### config.mk
export PLATFORM = asap7
export DESIGN_NAME = relu_channel_scheduler
export DESIGN_NICKNAME = d
export VERILOG_FILES = /design/src/rtl/relu_sched_pkg.sv /design/src/rtl/relu_lane_array.sv /design/src/rtl/relu_channel_scheduler.sv
export SDC_FILE = /design/constraint.sdc
export NUM_CORES = 1
export LEC_CHECK = 0
export BUFFER_PORTS_ARGS = -buffer_cell BUFx4_ASAP7_75t_R
export CORE_ASPECT_RATIO = 0.5
export CORE_MARGIN = 0.75
export CORE_UTILIZATION = 52
export CORNER = BC
export DETAILED_ROUTE_END_ITERATION = 8
export GPL_TIMING_DRIVEN = 0
export PLACE_DENSITY = 0.78
export SLEW_MARGIN = 40
export SYNTH_ARGS = -nofsm -noshare
export SYNTH_HDL_FRONTEND = slang
export SYNTH_SLANG_ARGS = --single-unit
### constraint.sdc
# times in ps, capacitances in fF
create_clock -name clk -period 210 [get_ports clk]
set_input_delay 42 -clock clk [delete_from_list [all_inputs] [get_ports clk]]
set_output_delay 42 -clock clk [all_outputs]
set_load 3 [all_outputs]
### src/rtl/relu_sched_pkg.sv
// ============================================================================
// relu_sched_pkg : shared types and constants for the ReLU channel scheduler
// Rev 1.0 - initial release
// ============================================================================
`default_nettype none

package relu_sched_pkg;

    typedef enum logic [1:0] {
        IDLE  = 2'd0,
        RUN   = 2'd1,
        DRAIN = 2'd2,
        DONE  = 2'd3
    } state_t;

    // Leaky slope is 1/8, implemented as an arithmetic right shift.
    localparam int LEAKY_SHIFT = 3;

endpackage

`default_nettype wire

### src/rtl/relu_lane_array.sv
// ============================================================================
// relu_lane_array : combinational LANES-wide rectifier (LEAKY_RELU_EN selects leaky)
// Rev 1.0 - initial release
// ============================================================================
`default_nettype none

module relu_lane_array
    import relu_sched_pkg::*;
#(
    parameter int LANES      = 4,
    parameter int DATA_WIDTH = 16
) (
    input  logic [LANES*DATA_WIDTH-1:0] in_data,
    output logic [LANES*DATA_WIDTH-1:0] out_data
);

    generate
        for (genvar i = 0; i < LANES; i++) begin : g_lane
            logic [DATA_WIDTH-1:0] w_x;
            assign w_x = in_data[i*DATA_WIDTH +: DATA_WIDTH];
`ifdef LEAKY_RELU_EN
            assign out_data[i*DATA_WIDTH +: DATA_WIDTH] =
                w_x[DATA_WIDTH-1] ? DATA_WIDTH'($signed(w_x) >>> LEAKY_SHIFT) : w_x;
`else
            assign out_data[i*DATA_WIDTH +: DATA_WIDTH] =
                w_x[DATA_WIDTH-1] ? '0 : w_x;
`endif
        end
    endgenerate

endmodule

`default_nettype wire

### src/rtl/relu_channel_scheduler.sv
// ============================================================================
// relu_channel_scheduler : streams a D-channel feature map through a shared
// ReLU lane array with a 2-entry result FIFO. Optional macro: LEAKY_RELU_EN.
// Rev 1.0 - initial release
// ============================================================================
`default_nettype none

module relu_channel_scheduler
    import relu_sched_pkg::*;
#(
    parameter  int W          = 28,
    parameter  int H          = 28,
    parameter  int D          = 6,
    parameter  int DATA_WIDTH = 16,
    parameter  int LANES      = 4,
    localparam int WPC        = W*H/LANES,
    localparam int NW         = WPC*D,
    localparam int AW         = $clog2(NW),
    localparam int CW         = $clog2(D),
    localparam int DWW        = LANES*DATA_WIDTH
) (
    input  logic           clk,
    input  logic           reset,
    input  logic           start,
    output logic           busy,
    output logic           done,
    output logic           rd_en,
    output logic [AW-1:0]  rd_addr,
    input  logic [DWW-1:0] rd_data,
    output logic           wr_en,
    output logic [AW-1:0]  wr_addr,
    output logic [DWW-1:0] wr_data,
    input  logic           wr_ready,
    output logic [CW-1:0]  ch_idx,
    output logic           ch_done
);

    localparam int             WCW         = (WPC > 1) ? $clog2(WPC) : 1;
    localparam logic [AW-1:0]  C_LAST_ADDR = AW'(NW - 1);
    localparam logic [WCW-1:0] C_LAST_WORD = WCW'(WPC - 1);
    localparam logic [CW-1:0]  C_LAST_CH   = CW'(D - 1);

    generate
        if ((W*H) % LANES != 0) begin : g_bad_lanes
            $error("relu_channel_scheduler: W*H must be a multiple of LANES");
        end
    endgenerate

    state_t         r_state, w_state_nxt;
    logic [AW-1:0]  r_rd_addr, r_pend_addr;
    logic           r_rd_pend;
    logic [AW-1:0]  r_fifo_addr [2];
    logic [DWW-1:0] r_fifo_data [2];
    logic           r_head, r_tail;
    logic [1:0]     r_count;
    logic [WCW-1:0] r_ch_word;
    logic [CW-1:0]  r_ch_idx;
    logic           r_ch_done;
    logic [DWW-1:0] w_rect;
    logic           w_start_ok, w_pop, w_push, w_rd_fire;
    logic [2:0]     w_occ;

    relu_lane_array #(
        .LANES      (LANES),
        .DATA_WIDTH (DATA_WIDTH)
    ) u_lanes (
        .in_data  (rd_data),
        .out_data (w_rect)
    );

    assign w_start_ok = (r_state == IDLE) && start;
    assign w_pop      = (r_count != 2'd0) && wr_ready;
    assign w_push     = r_rd_pend;
    // Credit counts both queued words and the read whose data lands next cycle.
    assign w_occ      = 3'(r_count) + 3'(r_rd_pend) - 3'(w_pop);
    assign w_rd_fire  = (r_state == RUN) && (w_occ < 3'd2);

    always_comb begin
        w_state_nxt = r_state;
        case (r_state)
            IDLE:    if (start) w_state_nxt = RUN;
            RUN:     if (w_rd_fire && (r_rd_addr == C_LAST_ADDR)) w_state_nxt = DRAIN;
            DRAIN:   if (!r_rd_pend && ((r_count - 2'(w_pop)) == 2'd0)) w_state_nxt = DONE;
            DONE:    w_state_nxt = IDLE;
            default: w_state_nxt = IDLE;
        endcase
    end

    always_ff @(posedge clk or negedge reset) begin
        if (!reset) r_state <= IDLE;
        else        r_state <= w_state_nxt;
    end

    always_ff @(posedge clk or negedge reset) begin
        if (!reset) begin
            r_rd_addr   <= '0;
            r_pend_addr <= '0;
            r_rd_pend   <= 1'b0;
        end else begin
            r_rd_pend <= w_rd_fire;
            if (w_start_ok) begin
                r_rd_addr <= '0;
            end else if (w_rd_fire) begin
                r_pend_addr <= r_rd_addr;
                if (r_rd_addr != C_LAST_ADDR) r_rd_addr <= r_rd_addr + AW'(1);
            end
        end
    end

    always_ff @(posedge clk or negedge reset) begin
        if (!reset) begin
            r_fifo_addr[0] <= '0;
            r_fifo_addr[1] <= '0;
            r_fifo_data[0] <= '0;
            r_fifo_data[1] <= '0;
            r_head         <= 1'b0;
            r_tail         <= 1'b0;
            r_count        <= 2'd0;
        end else begin
            if (w_push) begin
                r_fifo_addr[r_tail] <= r_pend_addr;
                r_fifo_data[r_tail] <= w_rect;
                r_tail              <= ~r_tail;
            end
            if (w_pop) r_head <= ~r_head;
            r_count <= r_count + 2'(w_push) - 2'(w_pop);
        end
    end

    // Channel tracking by word counter avoids dividing wr_addr by WPC.
    always_ff @(posedge clk or negedge reset) begin
        if (!reset) begin
            r_ch_word <= '0;
            r_ch_idx  <= '0;
            r_ch_done <= 1'b0;
        end else begin
            r_ch_done <= 1'b0;
            if (w_start_ok) begin
                r_ch_word <= '0;
                r_ch_idx  <= '0;
            end else if (w_pop) begin
                if (r_ch_word == C_LAST_WORD) begin
                    r_ch_word <= '0;
                    r_ch_done <= 1'b1;
                    r_ch_idx  <= (r_ch_idx == C_LAST_CH) ? '0 : r_ch_idx + CW'(1);
                end else begin
                    r_ch_word <= r_ch_word + WCW'(1);
                end
            end
        end
    end

    assign busy    = (r_state == RUN) || (r_state == DRAIN);
    assign done    = (r_state == DONE);
    assign rd_en   = w_rd_fire;
    assign rd_addr = r_rd_addr;
    assign wr_en   = (r_count != 2'd0);
    assign wr_addr = r_fifo_addr[r_head];
    assign wr_data = r_fifo_data[r_head];
    assign ch_idx  = r_ch_idx;
    assign ch_done = r_ch_done;

endmodule

`default_nettype wire

==> results of run 1 <==
-- timing repair --
action	in CTS	in global routing
gates cloned	1	0
resized for setup	37	17
endpoints found under the setup margin	99	135
endpoints found under the hold margin	47	0
hold buffers	3	0
setup buffers	13	5
pin swaps	3	2
-- synth_stat cells, drive strengths merged --
library cell	instances
AND2	70
AND3	22
AND4	3
AND5	5
AO21	65
AO211	1
AOI21	14
BUF	61
DFFASRHQN	183
INV	102
NAND2	163
NOR2	67
NOR3	1
OA21	159
OA211	4
OA22	1
OAI21	10
OR2	6
OR3	8
OR4	6
OR5	4
TIEHI	1
TIELO	1
XNOR2	5
XOR2	2
-- metrics by stage --
step / std cells / util, % / hold WS (ps) / area, sq um
CTS: 1440 / 66.8 / 9.03 / 173
finish: 1444 / 67.1 / 9.35 / 174
detailed placement: 1392 / 63.2 / 39.9 / 164
global route: 1444 / 67.1 / 7.66 / 174
global placement: 1390 / 62.9 / 39.6 / 163
floorplan: 1149 / - / 25.1 / 145
-- flip-flops by register name, summed over array words and instances, names as in the netlist --
| name | cells |
|---|---|
| r_fifo_data | 120 |
| r_fifo_addr | 22 |
| r_pend_addr | 11 |
| rd_addr | 11 |
| r_ch_word | 8 |
| ch_idx | 3 |
| r_count | 2 |
| r_state | 2 |
| ch_done | 1 |
| r_head | 1 |
| r_rd_pend | 1 |
| r_tail | 1 |
-- worst max path at each step --
stage | endpoint | slack (ps) | cells past startpoint
after floorplan | rd_addr[10]$_DFFE_PN0P_ | 5 | 5
after global placement | rd_en | -7 | 6
after detailed placement | rd_en | -7 | 6
after CTS | wr_data[32] | -31 | 5
after global routing | wr_data[43] | -37 | 5
final | wr_addr[0] | -29 | 5
-- report_power, final --
part | total [uW] | internal (uW) | switching, uW
clock network | 1430 | 899 | 534
logic | 4670 | 2510 | 2160
registers | 2710 | 2190 | 521
-- layer usage --
layer	share of wire, %	vias to the layer above	track usage (%)
M3	51	674	24.0
M1	-	3654	-
M6	0	0	0
M5	4.2	0	3.53
M4	9.8	157	2.70
M2	35	5402	26.2
M7	0	-	0
-- critical path, cell delays in order, from the launching register on --
cell and delay [ps]:
DFFASRHQNx1 41, BUFx6f 19, BUFx3 23, NAND2x1 14, OA21x2 18, BUFx4 19
-- area by class of cell --
cell class | count | area, sq um
Clock inverter | 6 | 0.452
Buffer | 61 | 5.34
Tap cell | 84 | 2.45
Fill cell | 1382 | 85.4
Inverter | 102 | 4.51
Multi-Input combinational cell | 616 | 58.5
Timing Repair Buffer | 180 | 18.8
Tie cell | 187 | 8.18
Clock buffer | 25 | 6.62
Sequential cell | 183 | 69.4
-- cell families (layout without fill, tap and decap cells) --
logic type      after synthesis  in the layout
xor+xnor                      7              7
flops                       183            183
buf+inv                     163            374
simple gates                355            355
compound gates              254            254
other cells                   2            187
==> flow_summary.toml, run 1 <==
[run_status]
status = "complete, but fails checks"
violations = "negative setup slack"

[detailed_routing]
viasPerCell = 6.85
ant_nets = 0
drc_errors = 0
drt_iter0_drc = 243
wl_m2_mm = 1.02
dr_wl_m3_mm = 1.48
vias = 9887
wl_m4_um = 285
drt-total-wl_mm = 2.90
drt-wirelength-per-cell_um = 2.01
detail_route.first_pass.iterations = 4

[pwr]
p_leak_uw = 0.0918
power_uw = 8810
peakVddDrop_uv = 17900
power_density_nw_per_um2 = 50600

[cells_and_area]
nets = 1416
syn_to_final_growth_pct = 27.4
antenna_cells = 0
layout.cells.most_common_list = "DFFASRHQNx1, TIEHIx1, NAND2x1, OA21x2, BUFx4"
layout-drive-gt1-share_pct = 38.9

[timing]
finalHoldViolCount = 0
fmax_mhz = 4180
fin_skew_ps = 5.12
worst_pin_slew_ps = 133
final.setup.tns_ps = -1896
fin_crit_sh_pct = 114
rsz0062_at_grt = "yes"
min_period_ps = 239
finalSetupViolations = 73
final_max_slew_viol_count = 0
slew_headroom_pct = 58.5
worst_slack_ps = -29.5

[synth]
synth-simple-area-share_pct = 23.1
synth-compound-area-share_pct = 18.7
synth_comb_area_leader = "simple AND/OR/NAND/NOR gates"
synth_top_area_share_pct = 50.7
synthTopCellsByArea = "DFFASRHQNx1, OA21x2, NAND2x1"
syn_avg_cell_area_sq_um = 0.142
synth_seq_cells = 183
yosysSeqAreaShare_pct = 50.7
netlist_instances = 964
yosys_warnings = 1
synth_area_leader_cell = "DFFASRHQNx1"
syn-cell-area_sq_um = 137
netlist-cell-type-count = 31
synthXorXnorAreaFrac_pct = 0.821
synthAdderAreaFrac_pct = 0

[grt]
overflow = 0
grt_usage_pct = 11.5
grt_pass1_wl_mm = 4.64
grt_pass1_vias = 9584
grt_max_degree = 70

[floorplan]
die_w_um = 24.4
dieArea_sq_um = 317
row_count = 42
initial_core_util_pct = 52.7
io_pins = 162
core_region_area_sq_um = 260
die_h_um = 13.0

[clock_network]
cts_buffer_depth = 2
cts_tree = "built"
path_clk_slew_ps = 10
clock_sinks = 183
worstSkewPairLatency_ps = 61
root_buffer = "BUFx8"
numCtsBuffers = 17
h-tree-depth = 4

[placed_design]
hpwl_mm = 2.01
place.gp.congestion = 0.526
place_ws_ps = -7.31
port_buffers = 157

[critical_path]
cp_max_fo = 10
start_kind = "register"
crit_required_ps = 168
r2r-end = "rd_addr[10]$_DFFE_PN0P_"
crit_path_start = "r_head$_DFFE_PN0P_"
critPathCaptureType = "output port"
regToRegSetupSlack_ps = 3
cp.arrival_ps = 197
worstReg2RegStart = "rd_addr[0]$_DFFE_PN0P_"
r2r_cells = 6
worstSetupPathType = "register to output port"

[worst_hold_path]
hold_path_class = "primary input to async pin"

[run]
maxCapViolCount = 0
(Power assumes the default switching activity.)
==> run 2: changes to the inputs <==
==> constraint.sdc (replaced) <==
# times in ps, capacitances in fF
create_clock -name clk -period 210 [get_ports clk]
set_input_delay 21 -clock clk [delete_from_list [all_inputs] [get_ports clk]]
set_output_delay 21 -clock clk [all_outputs]
set_load 10 [all_outputs]
==> run 2 against run 1 <==
Effect of this change: the flow still finishes with violations (negative setup slack); clock power up 3%; final area up 5.0%; sequential share of layout area down 1.9 points; worst setup slack better by 19 ps; global-route usage up 0.24 points; die area unchanged; first-iteration DRC count down 38%; flip-flop and latch count unchanged; hold slack worse by 6.6 ps; core utilization up 3.3 points; cell count up 4.8%.
==> flow_summary.toml, run 2 (synthesis results as in run 1) <==
[detailed_routing]
ant_nets = 0
drt_iter0_drc = 150
top_layer = "M5"
dr_wl_m3_mm = 1.52
vias = 10190
drt-total-wl_mm = 2.95
detail_route.first_pass.iterations = 3
wl_m2_mm = 1.02
drc_errors = 0
wl_m4_um = 285
drt-wirelength-per-cell_um = 1.95
viasPerCell = 6.73

[critical_path]
crit_path_start = "r_head$_DFFE_PN0P_"
crit_required_ps = 189
r2r_cells = 9
cp_top_family = "buffers and inverters"
cpPeakStageDelay_ps = 42
cpMostUsedCell = "BUFx6f"
cp_cell_sequence = "BUFx6f, BUFx6f, BUFx6f, OA21x2, BUFx4f"
critPathCaptureType = "output port"
crit_slowest_cell = "DFFASRHQNx1"
cp.arrival_ps = 199
start_kind = "register"
worstReg2RegStart = "r_count[0]$_DFF_PN0_"
cp_max_fo = 10
r2r-end = "rd_addr[6]$_DFFE_PN0P_"
worstSetupPathType = "register to output port"
regToRegSetupSlack_ps = 3
cp_num_buf_inv = 4

[timing]
holdWs_ps = 2.78
fmax_mhz = 4540
min_period_ps = 220
final.setup.tns_ps = -546
finalSetupViolations = 72
rsz0062_at_grt = "yes"
worst_pin_slew_ps = 127
fin_skew_ps = 7.50
slew_headroom_pct = 60.2
finalHoldViolCount = 0
fin_crit_sh_pct = 105
final_max_slew_viol_count = 0
worst_slack_ps = -10.2

[clock_network]
cts_tree = "built"
worstSkewPairLatency_ps = 61
path_clk_slew_ps = 11
numCtsBuffers = 17
root_buffer = "BUFx8"
clock_sinks = 183
h-tree-depth = 4
cts_buffer_depth = 2

[floorplan]
initial_core_util_pct = 52.7
core_region_area_sq_um = 260
row_count = 42
die_h_um = 13.0
io_pins = 162
dieArea_sq_um = 317
die_w_um = 24.4

[placed_design]
hpwl_mm = 2.01
port_buffers = 157
place.gp.congestion = 0.530
place_ws_ps = -4.07

[cells_and_area]
layout-drive-gt1-share_pct = 41.9
syn_to_final_growth_pct = 33.8
layout.cells.most_common_list = "DFFASRHQNx1, TIEHIx1, NAND2x1, OA21x2, BUFx2"
antenna_cells = 0
nets = 1485
top_register = "r_fifo_data"
largest_reg_flops = 120
reg_top3 = "r_fifo_data x120, r_fifo_addr x22"
nFillCells = 1283

[pwr]
pwr-share-clk_pct = 14.0
peakVddDrop_uv = 23600
swShare_pct = 43.3
p_leak_uw = 0.0993
combPwrFrac_pct = 60.0
internal-power_uw = 5930
p_sw_uw = 4520
power_density_nw_per_um2 = 57100
seq_power_share_pct = 26.0

[run]
maxCapViolCount = 0

[grt]
overflow = 0
grt_max_degree = 71
grt_pass1_wl_mm = 4.72
grt_usage_pct = 11.7
grt_pass1_vias = 9684

[run_status]
status = "complete, but fails checks"
violations = "negative setup slack"

[worst_hold_path]
hold_path_class = "primary input to register"
worst_hold_path.num_cells = 4
worstHoldEndpoint = "r_fifo_data[38]$_DFFE_PN0P_"
hp-start = "rd_data[38]"
## run 2: cell types whose count changed in the layout (fill, tap and decap cells not counted), sizes merged
cell | previous run | this run
BUF | 266 | 333
INV | 108 | 111
## run 2: area by class of cell
class	instances	area, sq um	area share, %
buffer	61	6.08	3.32
clock buffer	23	6.53	3.57
clock inverter	9	0.744	0.406
inverter	102	4.51	2.46
multi-input combinational	616	58.5	32.0
sequential	183	69.4	37.9
tap	84	2.45	1.34
tie	187	8.18	4.47
timing repair buffer	249	26.5	14.5
## run 2: worst max-delay path by stage
stage                         endpoint  slack (ps)  cells past startpoint
2_1_floorplan  rd_addr[10]$_DFFE_PN0P_           5                      5
3_3_place_gp   rd_addr[10]$_DFFE_PN0P_          -2                      5
3_5_place_dp   rd_addr[10]$_DFFE_PN0P_          -4                      5
4_1_cts                    wr_data[37]         -11                      5
5_1_grt                    wr_data[57]         -17                      5
6_report                   wr_data[20]         -10                      5
## run 2: power by group through the flow
stage	Clock, uW	Combinational, uW	Sequential [uW]
after CTS	1480	6140	2710
after global routing	1520	6450	2750
after global placement	0	5590	2750
after floorplan	0	4430	2700
after detailed placement	0	5630	2750
final	1470	6270	2710
## run 2: worst reg2reg max path: stages (launching register included)
cell and delay (ps):
DFFASRHQNx1 42, BUFx6f 16, AO21x1 17, OAI21x1 11, OR2x2 22, BUFx3 14
BUFx3 14, BUFx3 23, OAI21x1 14, AND3x1 18
## run 2: repair_timing
action | 4_1_cts | 5_1_grt
hold buffers | 67 | 0
setup buffers | 13 | 7
setup endpoints to repair | 96 | 123
resized for setup | 147 | 25
cloned | 1 | 0
pin swaps | 2 | 3
hold endpoints to repair | 181 | 0
## run 2: stage by stage
stage                     cell area (sq um)  utilization (%)  power [uW]  std cells
after floorplan                         145                -        7130       1149
after global placement                  163             62.9        8340       1390
after detailed placement                164             63.2        8380       1392
after CTS                               181             69.7       10300       1505
after global routing                    183             70.5       10700       1514
final                                   183             70.5       10400       1514
## run 2: layer usage
layer,vias up,track usage [%]
M4,154,2.52
M5,0,3.46
M3,673,24.4
M6,0,0
M1,3793,-
M7,-,0
M2,5570,27.2
==> run 3: changes to the inputs <==
--- a/config.mk
+++ b/config.mk
@@ -12,7 +12,7 @@
 export CORNER = BC
 export DETAILED_ROUTE_END_ITERATION = 8
 export GPL_TIMING_DRIVEN = 0
-export PLACE_DENSITY = 0.78
+export PLACE_DENSITY = 0.81
 export SLEW_MARGIN = 40
 export SYNTH_ARGS = -nofsm -noshare
 export SYNTH_HDL_FRONTEND = slang
==> run 3 against run 2 <==
Effect of this change: the run still ends with negative setup slack unresolved; total power down 3.0%; cell count fell by 0.53%; global-route usage down 0.24 points; die area is the same; routed wire length fell by 0.10%; clock power is 3% lower; combinational power decreased by 4.5%; worst setup slack got worse by 6.7 ps; final area decreased by 1.8%; critical endpoint is now wr_data[60]; largest cell class unchanged.
==> flow_summary.toml, run 3 (synthesis results as in run 1) <==
[run_status]
status = "complete, but fails checks"
violations = "negative setup slack"

[cells_and_area]
layout.cells.most_common_list = "DFFASRHQNx1, TIEHIx1, NAND2x1, OA21x2, BUFx4"
nets = 1477
fin_util_pct = 69.2
reg_top3 = "r_fifo_data x120, r_fifo_addr x22"
syn_to_final_growth_pct = 31.3
top_register = "r_fifo_data"
antenna_cells = 0
multi_input_area_sq_um = 58.7
regArea_sq_um = 69.4
largest_reg_flops = 120
fin_area_sq_um = 180
nFillCells = 1313
layout-drive-gt1-share_pct = 41.6

[grt]
grt_max_degree = 70
grt_usage_pct = 11.5
grt_pass1_vias = 9636
grt_pass1_wl_mm = 4.64
overflow = 0

[timing]
final.setup.tns_ps = -773
min_period_ps = 227
fmax_mhz = 4410
fin_crit_sh_pct = 108
finalSetupViolations = 71
worst_pin_slew_ps = 157
slew_headroom_pct = 51.1
finalHoldViolCount = 0
rsz0062_at_grt = "yes"
fin_skew_ps = 8.40
worst_slack_ps = -16.9
final_max_slew_viol_count = 0

[critical_path]
start_kind = "register"
cp.arrival_ps = 206
worstSetupPathType = "register to output port"
critPathCaptureType = "output port"
cp_max_fo = 10
crit_required_ps = 189
r2r_cells = 6

[clock_network]
clock_sinks = 183
cts_buffer_depth = 2
root_buffer = "BUFx8"
numCtsBuffers = 17
h-tree-depth = 4
worstSkewPairLatency_ps = 62
path_clk_slew_ps = 10
cts_tree = "built"

[detailed_routing]
drt_iter0_drc = 194
drt-wirelength-per-cell_um = 1.95
viasPerCell = 6.76
drc_errors = 0
drt-total-wl_mm = 2.94
vias = 10188
ant_nets = 0
detail_route.first_pass.iterations = 4

[pwr]
power_density_nw_per_um2 = 56400
peakVddDrop_uv = 24400
p_leak_uw = 0.0952

[floorplan]
die_w_um = 24.4
core_region_area_sq_um = 260
io_pins = 162
dieArea_sq_um = 317
die_h_um = 13.0
row_count = 42
initial_core_util_pct = 52.7

[worst_hold_path]
worst_hold_path.num_cells = 4
hold_path_class = "primary input to register"

[placed_design]
placed_area_sq_um = 164
place_ws_ps = -3.51
place.gp.congestion = 0.533
hpwl_mm = 2.02
port_buffers = 157

[run]
maxCapViolCount = 0
==> run 3: changes by cell type in the layout (fill, tap and decap cells not counted), sizes merged <==
cell / before / now
INV: 111 / 108
BUF: 333 / 328
==> run 3: path summary, 6_finish.rpt <==
kind	start	end	slack, ps
worst max-delay path	r_head$_DFFE_PN0P_	wr_data[60]	-17
worst min-delay path	rd_data[37]	r_fifo_data[37]$_DFFE_PN0P_	3
worst max register to register	rd_addr[0]$_DFFE_PN0P_	rd_addr[10]$_DFFE_PN0P_	3
worst min register to register	r_fifo_addr[16]$_DFFE_PN0P_	r_fifo_addr[16]$_DFFE_PN0P_	39
max in group asynchronous	reset	r_fifo_addr[8]$_DFFE_PN0P_	115
min in group asynchronous	reset	r_fifo_data[39]$_DFFE_PN0P_	11
==> run 3: through the flow <==
step	total power, uW	hold slack (ps)	std cells
3_3_place_gp	8330	39.6	1390
6_report	10100	2.78	1506
4_1_cts	10100	1.52	1500
5_1_grt	10400	1.47	1506
2_1_floorplan	7130	4.10	1149
3_5_place_dp	8380	26.4	1392
==> run 3: worst max-delay path, stage by stage (launching register included) <==
cell	delay, ps
DFFASRHQNx1	41
BUFx6f	19
BUFx6f	17
BUFx6f	16
OA21x2	19
BUFx4	25
==> run 3: final cells by class <==
class,count,share of cell area [%]
clock inverter,6,0.260
inverter,102,2.51
buffer,61,2.99
multi-input combinational,616,32.7
tap,84,1.36
clock buffer,26,3.64
tie,187,4.55
timing repair buffer,241,13.4
sequential,183,38.6
==> run 3: what timing repair did <==
item	4_1_cts	5_1_grt
resized for setup	87	15
cloned	1	0
setup buffers	9	6
pin swaps	1	3
endpoints found under the hold margin	171	0
hold buffers	66	0
endpoints found under the setup margin	95	144
==> run 3: routing by layer <==
metal	vias up	wire, um	part of all wire (%)	GRT usage [%]
M1	3777	-	-	-
M2	5584	1020	35	26.2
M3	668	1530	52	24.3
M4	159	276	9.4	2.34
M5	0	114	3.9	3.52
M6	0	0	0	0
M7	-	0	0	0
==> run 3: power by group <==
group	leakage, uW	internal (uW)	switching (uW)	total (uW)
logic	0.0676	2630	3370	5990
registers	0.0209	2190	521	2710
clock network	0.00671	882	538	1420
total	0.0952	5700	4420	10100
